[src/rtl/arm_pipe_pkg.sv]
// Shared types and constants for the ARM 5-stage pipeline hazard controller.
package arm_pipe_pkg;

  localparam int unsigned CNT_W      = 3;
  localparam int unsigned PERF_W     = 32;
  localparam int unsigned PC_REG_IDX = 15;

  localparam logic [1:0] FWD_REG = 2'b00;
  localparam logic [1:0] FWD_WB  = 2'b01;
  localparam logic [1:0] FWD_MEM = 2'b10;

  typedef enum logic [1:0] {
    RUN        = 2'd0,
    LOAD_STALL = 2'd1,
    BR_FLUSH   = 2'd2,
    MEM_WAIT   = 2'd3
  } hz_state_t;

  // Pipeline sequencing controls driven by the controller each cycle.
  typedef struct packed {
    logic pc_enable;
    logic pc_sel_branch;
    logic if_id_enable;
    logic if_id_flush;
    logic cu_bubble;
    logic pipe_hold;
  } hz_ctrl_t;

endpackage

[src/rtl/hazard_fwd_unit.sv]
// Combinational EX-operand forwarding selects and load-use hazard detect.
module hazard_fwd_unit
  import arm_pipe_pkg::*;
#(
  parameter int unsigned REG_W = 4
) (
  input  logic [REG_W-1:0] id_rn,
  input  logic [REG_W-1:0] id_rm,
  input  logic             id_uses_rn,
  input  logic             id_uses_rm,
  input  logic [REG_W-1:0] ex_rd,
  input  logic             ex_reg_write,
  input  logic             ex_mem_read,
  input  logic [REG_W-1:0] mem_rd,
  input  logic             mem_reg_write,
  input  logic [REG_W-1:0] wb_rd,
  input  logic             wb_reg_write,
  output logic [1:0]       fwd_a_sel,
  output logic [1:0]       fwd_b_sel,
  output logic             load_use
);

  localparam logic [REG_W-1:0] PC_IDX = REG_W'(PC_REG_IDX);

  logic rn_mem, rn_wb, rm_mem, rm_wb;
  logic rn_dep, rm_dep;

  // The PC is never a forwarding target: reads of r15 always come from the register file.
  assign rn_mem = mem_reg_write && (mem_rd == id_rn) && (id_rn != PC_IDX);
  assign rn_wb  = wb_reg_write  && (wb_rd  == id_rn) && (id_rn != PC_IDX);
  assign rm_mem = mem_reg_write && (mem_rd == id_rm) && (id_rm != PC_IDX);
  assign rm_wb  = wb_reg_write  && (wb_rd  == id_rm) && (id_rm != PC_IDX);

  assign fwd_a_sel = rn_mem ? FWD_MEM : (rn_wb ? FWD_WB : FWD_REG);
  assign fwd_b_sel = rm_mem ? FWD_MEM : (rm_wb ? FWD_WB : FWD_REG);

  assign rn_dep   = id_uses_rn && (id_rn == ex_rd);
  assign rm_dep   = id_uses_rm && (id_rm == ex_rd);
  assign load_use = ex_mem_read && ex_reg_write && (ex_rd != PC_IDX) && (rn_dep || rm_dep);

endmodule

[src/rtl/pipeline_hazard_controller.sv]
// Sequencing controller for the 5-stage ARM pipeline: load-use stall, branch squash, memory freeze.
// Optional saturating perf counters are built when HAZARD_PERF_CNT_EN is defined.
module pipeline_hazard_controller
  import arm_pipe_pkg::*;
#(
  parameter int unsigned LOAD_LATENCY   = 1,
  parameter int unsigned BRANCH_PENALTY = 2,
  parameter int unsigned REG_W          = 4
) (
  input  logic              clk,
  input  logic              reset,
  input  logic [REG_W-1:0]  id_rn,
  input  logic [REG_W-1:0]  id_rm,
  input  logic              id_uses_rn,
  input  logic              id_uses_rm,
  input  logic [REG_W-1:0]  ex_rd,
  input  logic              ex_reg_write,
  input  logic              ex_mem_read,
  input  logic [REG_W-1:0]  mem_rd,
  input  logic              mem_reg_write,
  input  logic [REG_W-1:0]  wb_rd,
  input  logic              wb_reg_write,
  input  logic              branch_taken,
  input  logic              mem_busy,
  output logic              pc_enable,
  output logic              pc_sel_branch,
  output logic              if_id_enable,
  output logic              if_id_flush,
  output logic              cu_bubble,
  output logic              pipe_hold,
  output logic [1:0]        fwd_a_sel,
  output logic [1:0]        fwd_b_sel
`ifdef HAZARD_PERF_CNT_EN
  ,
  output logic [PERF_W-1:0] stall_cycles,
  output logic [PERF_W-1:0] flush_cycles,
  output logic [PERF_W-1:0] freeze_cycles
`endif
);

  if (LOAD_LATENCY < 1 || LOAD_LATENCY > 7) begin : g_bad_load_latency
    $error("pipeline_hazard_controller: LOAD_LATENCY must be in 1..7");
  end
  if (BRANCH_PENALTY < 1 || BRANCH_PENALTY > 7) begin : g_bad_branch_penalty
    $error("pipeline_hazard_controller: BRANCH_PENALTY must be in 1..7");
  end

  localparam logic [CNT_W-1:0] LL_RELOAD = CNT_W'(LOAD_LATENCY - 1);
  localparam logic [CNT_W-1:0] BP_RELOAD = CNT_W'(BRANCH_PENALTY - 1);
  localparam logic             LL_MULTI  = (LOAD_LATENCY > 1);
  localparam logic             BP_MULTI  = (BRANCH_PENALTY > 1);
  localparam logic [CNT_W-1:0] CNT_ONE   = CNT_W'(1);

  localparam hz_ctrl_t CTRL_RESET  = '{cu_bubble: 1'b1, default: 1'b0};
  localparam hz_ctrl_t CTRL_RUN    = '{pc_enable: 1'b1, if_id_enable: 1'b1, default: 1'b0};
  localparam hz_ctrl_t CTRL_FREEZE = '{pipe_hold: 1'b1, default: 1'b0};
  localparam hz_ctrl_t CTRL_STALL  = '{cu_bubble: 1'b1, default: 1'b0};
  localparam hz_ctrl_t CTRL_FLUSH  = '{pc_enable: 1'b1, if_id_flush: 1'b1, cu_bubble: 1'b1,
                                       default: 1'b0};
  localparam hz_ctrl_t CTRL_BRANCH = '{pc_enable: 1'b1, pc_sel_branch: 1'b1, if_id_flush: 1'b1,
                                       cu_bubble: 1'b1, default: 1'b0};

  hz_state_t        state_q, state_d, save_state_q, save_state_d, eff_state;
  logic [CNT_W-1:0] cnt_q, cnt_d, save_cnt_q, save_cnt_d, eff_cnt;
  logic             init_q;
  logic             in_reset;
  hz_ctrl_t         ctrl;
  logic             stall_act, flush_act, freeze_act;
  logic             load_use;
  logic [1:0]       fwd_a_raw, fwd_b_raw;

  hazard_fwd_unit #(.REG_W(REG_W)) u_fwd (
    .id_rn         (id_rn),
    .id_rm         (id_rm),
    .id_uses_rn    (id_uses_rn),
    .id_uses_rm    (id_uses_rm),
    .ex_rd         (ex_rd),
    .ex_reg_write  (ex_reg_write),
    .ex_mem_read   (ex_mem_read),
    .mem_rd        (mem_rd),
    .mem_reg_write (mem_reg_write),
    .wb_rd         (wb_rd),
    .wb_reg_write  (wb_reg_write),
    .fwd_a_sel     (fwd_a_raw),
    .fwd_b_sel     (fwd_b_raw),
    .load_use      (load_use)
  );

  // Reset values persist for one extra cycle after reset falls (init_q).
  assign in_reset = reset || init_q;

  always_ff @(posedge clk) begin
    if (reset) begin
      state_q      <= RUN;
      cnt_q        <= '0;
      save_state_q <= RUN;
      save_cnt_q   <= '0;
      init_q       <= 1'b1;
    end else begin
      state_q      <= state_d;
      cnt_q        <= cnt_d;
      save_state_q <= save_state_d;
      save_cnt_q   <= save_cnt_d;
      init_q       <= 1'b0;
    end
  end

  // Leaving MEM_WAIT, the saved state acts in the same cycle mem_busy drops.
  always_comb begin
    state_d      = state_q;
    cnt_d        = cnt_q;
    save_state_d = save_state_q;
    save_cnt_d   = save_cnt_q;
    ctrl         = CTRL_RESET;
    stall_act    = 1'b0;
    flush_act    = 1'b0;
    freeze_act   = 1'b0;
    eff_state    = state_q;
    eff_cnt      = cnt_q;
    if (state_q == MEM_WAIT) begin
      eff_state = save_state_q;
      eff_cnt   = save_cnt_q;
    end

    if (in_reset) begin
      state_d      = RUN;
      cnt_d        = '0;
      save_state_d = RUN;
      save_cnt_d   = '0;
    end else if (mem_busy) begin
      ctrl       = CTRL_FREEZE;
      freeze_act = 1'b1;
      if (state_q != MEM_WAIT) begin
        save_state_d = state_q;
        save_cnt_d   = cnt_q;
        state_d      = MEM_WAIT;
      end
    end else if (branch_taken) begin
      ctrl      = CTRL_BRANCH;
      flush_act = 1'b1;
      state_d   = BP_MULTI ? BR_FLUSH : RUN;
      cnt_d     = BP_MULTI ? BP_RELOAD : '0;
    end else begin
      state_d = RUN;
      cnt_d   = '0;
      case (eff_state)
        LOAD_STALL: begin
          ctrl      = CTRL_STALL;
          stall_act = 1'b1;
          if (eff_cnt != CNT_ONE) begin
            state_d = LOAD_STALL;
            cnt_d   = eff_cnt - CNT_ONE;
          end
        end
        BR_FLUSH: begin
          ctrl      = CTRL_FLUSH;
          flush_act = 1'b1;
          if (eff_cnt != CNT_ONE) begin
            state_d = BR_FLUSH;
            cnt_d   = eff_cnt - CNT_ONE;
          end
        end
        default: begin
          if (load_use) begin
            ctrl      = CTRL_STALL;
            stall_act = 1'b1;
            if (LL_MULTI) begin
              state_d = LOAD_STALL;
              cnt_d   = LL_RELOAD;
            end
          end else begin
            ctrl = CTRL_RUN;
          end
        end
      endcase
    end
  end

  assign pc_enable     = ctrl.pc_enable;
  assign pc_sel_branch = ctrl.pc_sel_branch;
  assign if_id_enable  = ctrl.if_id_enable;
  assign if_id_flush   = ctrl.if_id_flush;
  assign cu_bubble     = ctrl.cu_bubble;
  assign pipe_hold     = ctrl.pipe_hold;
  assign fwd_a_sel     = in_reset ? FWD_REG : fwd_a_raw;
  assign fwd_b_sel     = in_reset ? FWD_REG : fwd_b_raw;

`ifdef HAZARD_PERF_CNT_EN
  // Saturating occupancy counters for stall, flush and freeze cycles.
  always_ff @(posedge clk) begin
    if (reset) begin
      stall_cycles  <= '0;
      flush_cycles  <= '0;
      freeze_cycles <= '0;
    end else begin
      if (stall_act && (stall_cycles != '1))   stall_cycles  <= stall_cycles + PERF_W'(1);
      if (flush_act && (flush_cycles != '1))   flush_cycles  <= flush_cycles + PERF_W'(1);
      if (freeze_act && (freeze_cycles != '1)) freeze_cycles <= freeze_cycles + PERF_W'(1);
    end
  end
`else
  logic unused_perf;
  assign unused_perf = ^{stall_act, flush_act, freeze_act};
`endif

endmodule

[config.mk]
export PLATFORM = asap7
export DESIGN_NAME = pipeline_hazard_controller
export DESIGN_NICKNAME = d
export VERILOG_FILES = /design/src/rtl/arm_pipe_pkg.sv /design/src/rtl/hazard_fwd_unit.sv /design/src/rtl/pipeline_hazard_controller.sv
export SDC_FILE = /design/constraint.sdc
export NUM_CORES = 1
export LEC_CHECK = 0
export CAP_MARGIN = 5
export CORE_UTILIZATION = 35
export CORNER = WC
export CTS_CLUSTER_SIZE = 30
export DETAILED_ROUTE_END_ITERATION = 8
export DONT_BUFFER_PORTS = 1
export HOLD_SLACK_MARGIN = 2.0
export MAX_ROUTING_LAYER = M5
export PLACE_DENSITY = 0.49
export SYNTH_ARGS = -nofsm -noshare
export SYNTH_HDL_FRONTEND = slang
export SYNTH_SLANG_ARGS = --single-unit
[constraint.sdc]
# times in ps, capacitances in fF
create_clock -name clk -period 460 [get_ports clk]
set_input_delay 46 -clock clk [delete_from_list [all_inputs] [get_ports clk]]
set_output_delay 46 -clock clk [all_outputs]
set_load 0.5 [all_outputs]
==> results of run 1 <==
## flip-flops by register name, summed over array words and instances, names as in the netlist
signal,count
save_cnt_q,3
cnt_q,3
state_q,2
save_state_q,2
init_q,1
## per-stage QoR
step                util (%)  cells  setup slack (ps)  area (µm²)
floorplan                  -    131               109        16.1
global placement        37.8    168               108        16.5
detailed placement      37.8    168               107        16.5
CTS                     38.9    175              34.4        17.0
global route            38.9    175              22.1        17.0
finish                  38.9    175              39.7        17.0
## cell usage in the layout, fill, tap and decap left out, types with 2 or more instances in the layout
cell | netlist | routed
AND2x2 | 3 | 3
AND3x1 | 5 | 5
AND4x1 | 4 | 4
AND5x1 | 4 | 4
AO21x1 | 4 | 4
AO21x2 | 2 | 2
AO221x1 | 2 | 2
AO32x1 | 3 | 3
BUFx2 | 8 | 9
DFFHQNx1 | 11 | 11
INVx1 | 13 | 13
NAND2x1 | 8 | 8
NOR2x1 | 10 | 10
OA211x2 | 5 | 5
OA21x2 | 7 | 7
XNOR2x2 | 19 | 19
XOR2x2 | 5 | 5
## layout make-up
class | instances | area share, %
tap | 48 | 8.22
sequential | 11 | 18.8
inverter | 14 | 3.68
multi-input combinational | 93 | 65.4
timing repair buffer | 5 | 2.14
clock buffer | 4 | 1.71
## critical path: stages (launching register included)
cell and delay, ps:
DFFHQNx1 101, OR2x4 61, OA21x2 42, AO221x1 66
OA31x2 44
## routing by layer
| metal | part of all wire [%] | global-route usage, % | wire (µm) | up-vias |
|---|---|---|---|---|
| M1 | - | - | - | 430 |
| M3 | 42 | 9.27 | 133 | 73 |
| M6 | 0 | - | 0 | 0 |
| M2 | 39 | 11.0 | 123 | 545 |
| M7 | 0 | - | 0 | - |
| M4 | 8.2 | 2.63 | 26 | 37 |
| M5 | 11 | 2.81 | 34 | 0 |
## worst max path at each step
stage | startpoint | endpoint | slack [ps]
floorplan | state_q[0] | cu_bubble | 109
global placement | state_q[1] | cu_bubble | 108
detailed placement | state_q[1] | cu_bubble | 107
CTS | state_q[1] | cu_bubble | 34
global route | state_q[1] | cu_bubble | 22
finish | state_q[1] | cu_bubble | 40
## power groups by stage
stage | combinational (mW) | sequential, mW | clock [mW]
6_report | 0.0176 | 0.0240 | 0.0143
2_1_floorplan | 0.0179 | 0.0246 | 0
4_1_cts | 0.0177 | 0.0240 | 0.0145
5_1_grt | 0.0184 | 0.0240 | 0.0153
3_3_place_gp | 0.0171 | 0.0248 | 0
3_5_place_dp | 0.0172 | 0.0248 | 0
## kinds of logic (layout without fill, tap and decap cells)
| group | after synthesis | after routing | share of synthesized area [%] |
|---|---|---|---|
| flip-flops | 11 | 11 | 19.9 |
| buffers and inverters | 27 | 23 | 11.0 |
| AND/OR/NAND/NOR | 41 | 41 | 24.9 |
| AO/OA/AOI/OAI | 27 | 27 | 19.3 |
| XOR/XNOR | 25 | 25 | 25.0 |
## repair_timing
item                      4_1_cts  5_1_grt
hold endpoints to repair        4        0
setup buffers                   0        0
hold buffers                    3        0
==> summary.txt, run 1 <==
Synth
  – Top post-synthesis cells by area: DFFHQNx1 (20%), XNOR2x2 (19%), NOR2x1 (5.4%)
  – Synth top area share: 19.9%
  – Leading area contributor after synthesis: DFFHQNx1
  – Ys Warns: 1
  – Top cells by count, synth: XNOR2x2 (19), INVx1 (13), DFFHQNx1 (11)
  – Syn Inst Count: 131
  – Count leader, synth: XNOR2x2
  – Synth Register Bits: 11
  – Syn Area/Cell: between 0.1 and 0.15 µm²
  – Synth cell types: 32
  – Top FF cell, synth: DFFHQNx1
  – Seq/Total Area, Yosys: between 10% and 20%
  – Post-synthesis cell area: 16.1 µm²
  – Async SR Flop Fraction: 0%
  – Post-Syn Nets: 161

Placed design
  – GP Congestion: 0.549
  – Port Buf Inserts: 0
  – HPWL Detailed: about 260 µm

Route
  – Total number of vias: 1085
  – Initial drt markers: 15
  – DR WL/cell: between 1.5 and 2 µm
  – Residual DRC: 0
  – Final WL: 318 µm
  – Routed Antenna Nets: 0
  – DRT Pass-1 Iters: 3
  – Number of vias per cell: just over 6

Worst hold path
  – Worst hold path endpoint: state_q[0]
  – Hold Path Class: in -> reg
  – Hold Crit Start: branch_taken
  – Hold path cells: 2

Clock tree
  – H-tree levels: 1
  – CTS Buf Count: 3
  – CTS max path bufs: 2
  – Root Buffer Master: BUFx2
  – Post-cts resize count: 0
  – Skew-Pair Late Insertion Delay: 59 ps
  – Clock sink total: 11
  – CTS tree: built
  – Clk slew on worst S/H paths: 33 ps

Status
  – Status: finished, final reports clean

Layout
  – P&R area growth vs syn: 5.70%
  – Nets: 158
  – Fillers: 230
  – Area of the multi-input gates: around 11 µm²
  – ANT cells: 0
  – Seq. cell area: 3.21 µm²
  – Fraction of layout cells with a size suffix above 1: 44.1%

Worst setup path
  – RR Endpoint: state_q[0]
  – Cell depth of the worst flop-to-flop path: 6
  – CP Class: reg -> out
  – Reg2Reg Setup Slack: 107 ps
  – Critical Path Fanout Max: 5
  – Critical Path Source Type: flip-flop
  – Arr. time, crit path: roughly 370 ps
  – FF-to-FF Start: state_q[1]
  – Required time of the critical path: ~410 ps
  – Crit path capture type: output port

Power
  – Peak VDD IR: 0.725 mV
  – Power Total: 0.0558 mW
  – Sw power: 0.0143 mW
  – Pwr Density: 3280 nW/µm²
  – Leakage: about 180 nW
  – Comb pwr share: roughly a third
  – Sequential Power Share: 42.9%
  – Sw Ratio: 25.6%
  – Cell-internal power: 0.0414 mW
  – Clk pwr share: 25.6%

Timing
  – Final period demand of the worst path: between 400 and 500 ps
  – Setup violations, final: 0
  – RSZ-0062 raised after global routing: no
  – Final Hold Vio Count: 0
  – Slew Limit Fails: 0
  – Worst hold slack: slightly above 6 ps
  – Setup Skew: 3.49 ps
  – Crit share post-route: 91.4%
  – Setup TNS: 0 ps
  – Worst-margin pin slew: 108 ps
  – Relative slew margins: 66.2%
  – Fmax achieved: 2380 MHz

GRT
  – Largest net degree at the start of global routing: 13
  – Total track usage: 6.80%
  – Vias in the first global route: 1049
  – Grt total ovfl: 0
  – First-pass GRT wire length: 501 µm

Floorplanning
  – # rows: 24
  – Core area: 43.7 µm²
  – Initial Util: 36.8%
  – Die W: 8.78 µm
  – I/O pins: 40
  – Die area: 77.2 µm²
  – Die height: 8.78 µm

Job
  – Max-Cap Viols: 0
(Power assumes the default switching activity.)
==> run 2, diff against run 1 <==
- BUFFER_PORTS_ARGS: unset -> -buffer_cell BUFx4_ASAP7_75t_R
- DONT_BUFFER_PORTS: 1 -> unset
- PLACE_DENSITY: 0.49 -> 0.57
==> run 2 against run 1 <==
Effect of this change:
- cell area up 23%
- power up 26%
- register-to-register slack better by 12 ps
- first-iteration DRC count up 13%
- setup slack worse by 22 ps
- sequential share of layout area down 3.6 points
==> summary.txt, run 2 (synthesized netlist as in run 1, its figures left out) <==
Power
  – Leakage: 262 nW (+48%)
  – Pwr Density: 3360 nW/µm² (+2.4%)
  – Peak VDD IR: 0.993 mV (+37%)

Clock tree
  – Root Buffer Master: BUFx2
  – Post-CTS setup buffer count: 0 (unchanged)
  – Clock sink total: 11 (unchanged)
  – H-tree levels: 1 (unchanged)
  – Clk slew on worst S/H paths: 36 ps (+3 ps)
  – CTS max path bufs: 2 (unchanged)
  – Post-cts resize count: 0 (unchanged)
  – Skew-Pair Late Insertion Delay: 61 ps (+2 ps)
  – CTS Buf Count: 3 (unchanged)
  – CTS tree: built

GRT
  – Top Usage Layer GRT: M2
  – Vias in the first global route: 1245 (+19%)
  – M4 usage: 2.20% (-0.43 points)
  – First-pass GRT wire length: 538 µm (+7.4%)
  – Total track usage: 6.96% (+0.16 points)
  – GR Util M3: 9.69% (+0.41 points)
  – GR Util M2: 11.3% (+0.25 points)
  – Largest net degree at the start of global routing: 13 (unchanged)
  – Grt total ovfl: 0 (unchanged)

Worst setup path
  – Required time of the critical path: 414 ps (about the same)
  – Critical Path Fanout Max: 4 (-1)
  – Crit path capture type: output port
  – Arr. time, crit path: 397 ps (+22 ps)
  – RR Endpoint: cnt_q[2]
  – FF-to-FF Start: state_q[1]
  – Cell depth of the worst flop-to-flop path: 6 (unchanged)
  – Critical Path Start: save_state_q[1]
  – Reg2Reg Setup Slack: 120 ps (+12 ps)
  – CP endpoint: cu_bubble
  – Critical Path Source Type: flip-flop
  – CP Class: reg -> out

Placed design
  – Placed Instances: 207 (+23%)
  – HPWL Detailed: 277 µm (+4.9%)
  – GP Congestion: 0.550 (+0.18%)
  – Port Buf Inserts: 39 (+39)

Floorplanning
  – Die W: 8.78 µm (unchanged)
  – I/O pins: 40 (unchanged)
  – Core area: 43.7 µm² (unchanged)
  – Initial Util: 36.8% (unchanged)
  – Die area: 77.2 µm² (unchanged)
  – # rows: 24 (unchanged)
  – Die height: 8.78 µm (unchanged)

Worst hold path
  – Hold path cells: 2 (unchanged)
  – Hold Path Class: in -> reg

Layout
  – Commonest non-fill, non-tap cell in the layout: BUFx4
  – P&R area growth vs syn: 30.3%
  – Fillers: 231 (+0.43%)
  – Seq. cell area: 3.21 µm² (unchanged)
  – Post-route insts no fill: 212 (+21%)
  – Biggest regs: cnt_q x3, save_cnt_q x3
  – Fraction of layout cells with a size suffix above 1: 56.7% (+13 points)
  – Area of the multi-input gates: 11.1 µm² (unchanged)
  – Nets: 195 (+23%)
  – Commonest non-fill, non-tap cells in the layout: BUFx4 (39), XNOR2x2 (19), INVx1 (13)
  – ANT cells: 0 (unchanged)

Route
  – Initial drt markers: 17 (+2)
  – DR WL M4: 28 µm (+7.7%)
  – Final WL: 327 µm (+2.8%)
  – Total number of vias: 1234 (+14%)
  – Routed Antenna Nets: 0 (unchanged)
  – Wire length on M2: 123 µm (unchanged)
  – Residual DRC: 0 (unchanged)
  – Number of vias per cell: 5.82 (-6.1%)
  – DRT Pass-1 Iters: 2 (-1)
  – M3 wire len: 143 µm (+7.5%)
  – DR WL/cell: 1.54 µm (-15%)

Timing
  – Final period demand of the worst path: 443 ps (+22.5 ps)
  – Setup violations, final: 0 (unchanged)
  – Crit share post-route: 96.3% (+4.9 points)
  – RSZ-0062 raised after global routing: no
  – Final Hold Vio Count: 0 (unchanged)
  – Setup Skew: 4.34 ps (+0.850 ps)
  – Worst-margin pin slew: 107 ps (-0.849 ps)
  – Relative slew margins: 66.5% (+0.27 points)
  – Fmax achieved: 2260 MHz (-5.1%)
  – Slew Limit Fails: 0 (unchanged)
  – Setup TNS: 0 ps (unchanged)

Status
  – Status: finished, final reports clean

Job
  – Max-Cap Viols: 0 (unchanged)
==> run 2: area by class of cell <==
type / count / share of cell area [%]
Sequential cell: 11 / 15.3
Multi-Input combinational cell: 93 / 53.1
Clock buffer: 4 / 2.01
Tap cell: 48 / 6.67
Inverter: 14 / 2.99
Timing Repair Buffer: 42 / 20.0
==> run 2: worst min-delay path by stage <==
stage                      from  endpoint  slack [ps]
after global placement    reset    init_q          68
after floorplan           reset    init_q          30
after global routing      reset    init_q          19
after detailed placement  reset    init_q          68
after CTS                 reset    init_q          22
final                     reset    init_q          22
==> run 2: worst max-delay path: stages, from the launching register on <==
cell	delay, ps
DFFHQNx1	99
XOR2x2	48
OA21x2	40
AO221x1	65
OA31x2	44
BUFx4	39
==> run 2: routing by layer <==
metal	share of wire (%)	vias up
M1	-	504
M2	38	621
M3	44	73
M4	8.6	36
M5	9.5	0
M6	0	0
M7	0	-
==> run 2: power by group <==
part / switching, mW / leakage (nW) / internal (mW)
logic: 0.00983 / 225 / 0.0162
registers: 0.000613 / 29.6 / 0.0232
clock network: 0.00809 / 7.07 / 0.0123
==> run 2: timing repair <==
item                                   in CTS  in global routing
hold buffers                                1                  0
endpoints found under the hold margin       1                  0
setup endpoints to repair                   0                  0
==> run 2: per-stage QoR <==
step           total power [mW]  utilization (%)  cell area [µm²]  hold WS, ps  setup WS, ps
6_report                 0.0705             48.0             21.0         22.3          17.2
5_1_grt                  0.0725             48.0             21.0         19.1          2.02
4_1_cts                  0.0709             48.0             21.0         21.6          12.7
3_5_place_dp             0.0509             46.9             20.5         67.9          80.0
3_3_place_gp             0.0508             46.9             20.5         67.6          82.9
2_1_floorplan            0.0425                -             16.1         30.0           109
==> run 3, diff against run 2 <==
- CAP_MARGIN: 5 -> 20
- SYNTH_HIERARCHICAL: unset -> 1
- SYNTH_MINIMUM_KEEP_SIZE: unset -> 0
==> run 3 against run 2 <==
Effect of this change:
- setup slack better by 20 ps
- power is 0.72% lower
- die area is 2.9% higher
- sequential power hardly changed
- non-clock buffer count stayed put
- clock power hardly changed
- fmax is 4.8% higher
- critical path type unchanged
- highest routed layer unchanged
==> summary.txt, run 3 <==
Layout
  – Fraction of layout cells with a size suffix above 1: 52.5% (-4.2 points)
  – Commonest non-fill, non-tap cells in the layout: BUFx4 (39), INVx1 (19), XNOR2x2 (13)
  – Nets: 210 (+7.7%)
  – Area of the multi-input gates: 11.6 µm² (+3.9%)
  – Post-layout util: 46.9% (-1.1 points)
  – Fillers: 250 (+8.2%)
  – ANT cells: 0 (unchanged)
  – Fin area: 21.7 µm² (+3.3%)
  – P&R area growth vs syn: 29.7%
  – Seq. cell area: 3.21 µm² (unchanged)
  – Commonest non-fill, non-tap cell in the layout: BUFx4
  – Biggest regs: cnt_q x3, save_cnt_q x3

Floorplanning
  – I/O pins: 40 (unchanged)
  – Die height: 8.91 µm (+1.5%)
  – Initial Util: 36.1% (-0.71 points)
  – Core area: 46.3 µm² (+5.8%)
  – Die area: 79.4 µm² (+2.9%)
  – Die W: 8.91 µm (+1.5%)
  – # rows: 25 (+4.2%)

Clock tree
  – CTS tree: built
  – Clk slew on worst S/H paths: 33 ps (-3 ps)
  – H-tree levels: 1 (unchanged)
  – Root Buffer Master: BUFx2
  – Post-cts resize count: 0 (unchanged)
  – CTS Buf Count: 3 (unchanged)
  – CTS max path bufs: 2 (unchanged)
  – Skew-Pair Late Insertion Delay: 62 ps (about the same)
  – Clock sink total: 11 (unchanged)

Timing
  – Slew Limit Fails: 0 (unchanged)
  – Final period demand of the worst path: 423 ps (-20.3 ps)
  – Worst-margin pin slew: 94.9 ps (-12.3 ps)
  – Crit share post-route: 91.8% (-4.4 points)
  – Setup violations, final: 0 (unchanged)
  – Worst Setup Slack, final: 37.5 ps (+20.3 ps)
  – RSZ-0062 raised after global routing: no
  – Setup TNS: 0 ps (unchanged)
  – Setup Skew: 5.99 ps (+1.65 ps)
  – Relative slew margins: 70.4% (+3.9 points)
  – Fmax achieved: 2370 MHz (+4.8%)
  – Final Hold Vio Count: 0 (unchanged)

Synth
  – Async SR Flop Fraction: 0% (unchanged)
  – Post-Syn Nets: 174 (+8.1%)
  – Top FF cell, synth: DFFHQNx1
  – Synth cell types: 28 (-13%)
  – Count leader, synth: INVx1
  – Top cells by count, synth: INVx1 (19), XNOR2x2 (13), DFFHQNx1 (11), OA21x2 (11)
  – Syn Area/Cell: 0.116 µm² (-5.6%)
  – Synth Register Bits: 11 (unchanged)
  – Synth top area share: 19.2% (-0.73 points)
  – Syn Inst Count: 144 (+9.9%)
  – Ys Warns: 33 (+32)
  – Seq/Total Area, Yosys: 19.2% (-0.73 points)
  – Post-synthesis cell area: 16.7 µm² (+3.8%)
  – Top post-synthesis cells by area: DFFHQNx1 (19%), XNOR2x2 (12%), OA21x2 (6.7%)
  – Leading area contributor after synthesis: DFFHQNx1

Route
  – Initial drt markers: 11 (-6)
  – DR WL/cell: 1.59 µm (+2.8%)
  – Residual DRC: 0 (unchanged)
  – Total number of vias: 1407 (+14%)
  – Final WL: 363 µm (+11%)
  – DRT Pass-1 Iters: 3 (+1)
  – Number of vias per cell: 6.14 (+5.6%)
  – Routed Antenna Nets: 0 (unchanged)

Status
  – Status: finished, final reports clean

Placed design
  – Port Buf Inserts: 39 (unchanged)
  – GP Congestion: 0.561 (+2.1%)
  – HPWL Detailed: 313 µm (+13%)
  – Post-placement setup slack: 84.1 ps (+4.09 ps)
  – Cell Area, Placed: 21.2 µm² (+3.4%)

GRT
  – Grt total ovfl: 0 (unchanged)
  – First-pass GRT wire length: 587 µm (+9.1%)
  – Largest net degree at the start of global routing: 10 (-3)
  – Total track usage: 7.44% (+0.48 points)
  – Vias in the first global route: 1362 (+9.4%)

Worst setup path
  – Buf/Inv on CP: 1 (unchanged)
  – Cell family with most CP delay: flip-flops
  – Crit path capture type: output port
  – CP Class: reg -> out
  – Worst-path cell chain: XOR2x2 -> OA21x2 -> OR3x1 -> AO21x1 -> BUFx4
  – Required time of the critical path: 414 ps (about the same)
  – Critical Path Source Type: flip-flop
  – Arr. time, crit path: 377 ps (-20 ps)
  – Crit-path max cell delay: 102 ps (+3 ps)
  – Critical-path top delay cell: DFFHQNx1
  – Critical Path Fanout Max: 5 (+1)

Job
  – Max-Cap Viols: 0 (unchanged)

Worst hold path
  – Hold Path Class: in -> reg

Power
  – Power Total: 0.0700 mW (-0.72%)
  – Peak VDD IR: 0.977 mV (-1.7%)
  – Leakage: 276 nW (+5.3%)
  – Pwr Density: 3220 nW/µm² (-3.9%)
[run 3: cell count changes in the layout (fill, tap and decap cells not counted), sizes merged, moves of 2 or more]
cell,change
AOI21,+2
AND2,+3
AND3,+5
XNOR2,-3
NAND2,-3
AND5,-2
OR2,+2
OA21,+4
AO21,+3
INV,+5
[run 3: layer usage]
metal  vias to the layer above  wire length (µm)  track usage [%]
M7                           -                 0                -
M6                           0                 0                -
M5                           0                24             2.58
M4                          31                32             1.94
M3                          94               154             10.3
M2                         731               151             13.1
M1                         551                 -                -
[run 3: worst paths after layout]
| check | start | end | slack, ps | cells past startpoint |
|---|---|---|---|---|
| setup reg to reg | state_q[0] | state_q[1] | 142 | 5 |
| setup / recovery | save_state_q[0] | cu_bubble | 37 | 5 |
| hold reg to reg | save_state_q[1] | save_state_q[1] | 114 | 2 |
| hold / removal | reset | init_q | 25 | 2 |
[run 3: cell families (layout without fill, tap and decap cells)]
kind of cell | Yosys count | after routing | synth area share (%)
AOI/OAI and AO/OA | 36 | 36 | 23.5
buffers and inverters | 30 | 65 | 11.6
xor gates and xnor gates | 21 | 21 | 20.5
and+or+nand+nor | 46 | 46 | 25.3
DFF | 11 | 11 | 19.2
[run 3: worst register-to-register path: stages (launching register included)]
cell	delay (ps)
DFFHQNx1	83
BUFx2	53
NOR2x1	44
OR4x1	72
AND4x1	32
OA21x2	36
[run 3: timing repair]
item / CTS / global route
hold endpoints to repair: 1 / 0
hold buffers: 1 / 0
setup buffers: 0 / 0
[run 3: final cells by class]
type / count / share of cell area, %
multi-input combinational: 103 / 53.4
sequential: 11 / 14.8
clock buffer: 4 / 1.95
timing repair buffer: 42 / 19.4
inverter: 19 / 3.83
tap: 50 / 6.72
[run 3: power by group]
part | switching, mW | internal (mW)
clock | 0.00822 | 0.0123
combinational | 0.00970 | 0.0155
sequential | 0.000882 | 0.0230
[run 3: through the flow]
| stage | hold WS [ps] | instances |
|---|---|---|
| 6_report | 25.5 | 229 |
| 5_1_grt | 22.7 | 229 |
| 4_1_cts | 24.2 | 229 |
| 3_5_place_dp | 67.9 | 224 |
| 3_3_place_gp | 68.2 | 224 |
| 2_1_floorplan | 30.0 | 144 |
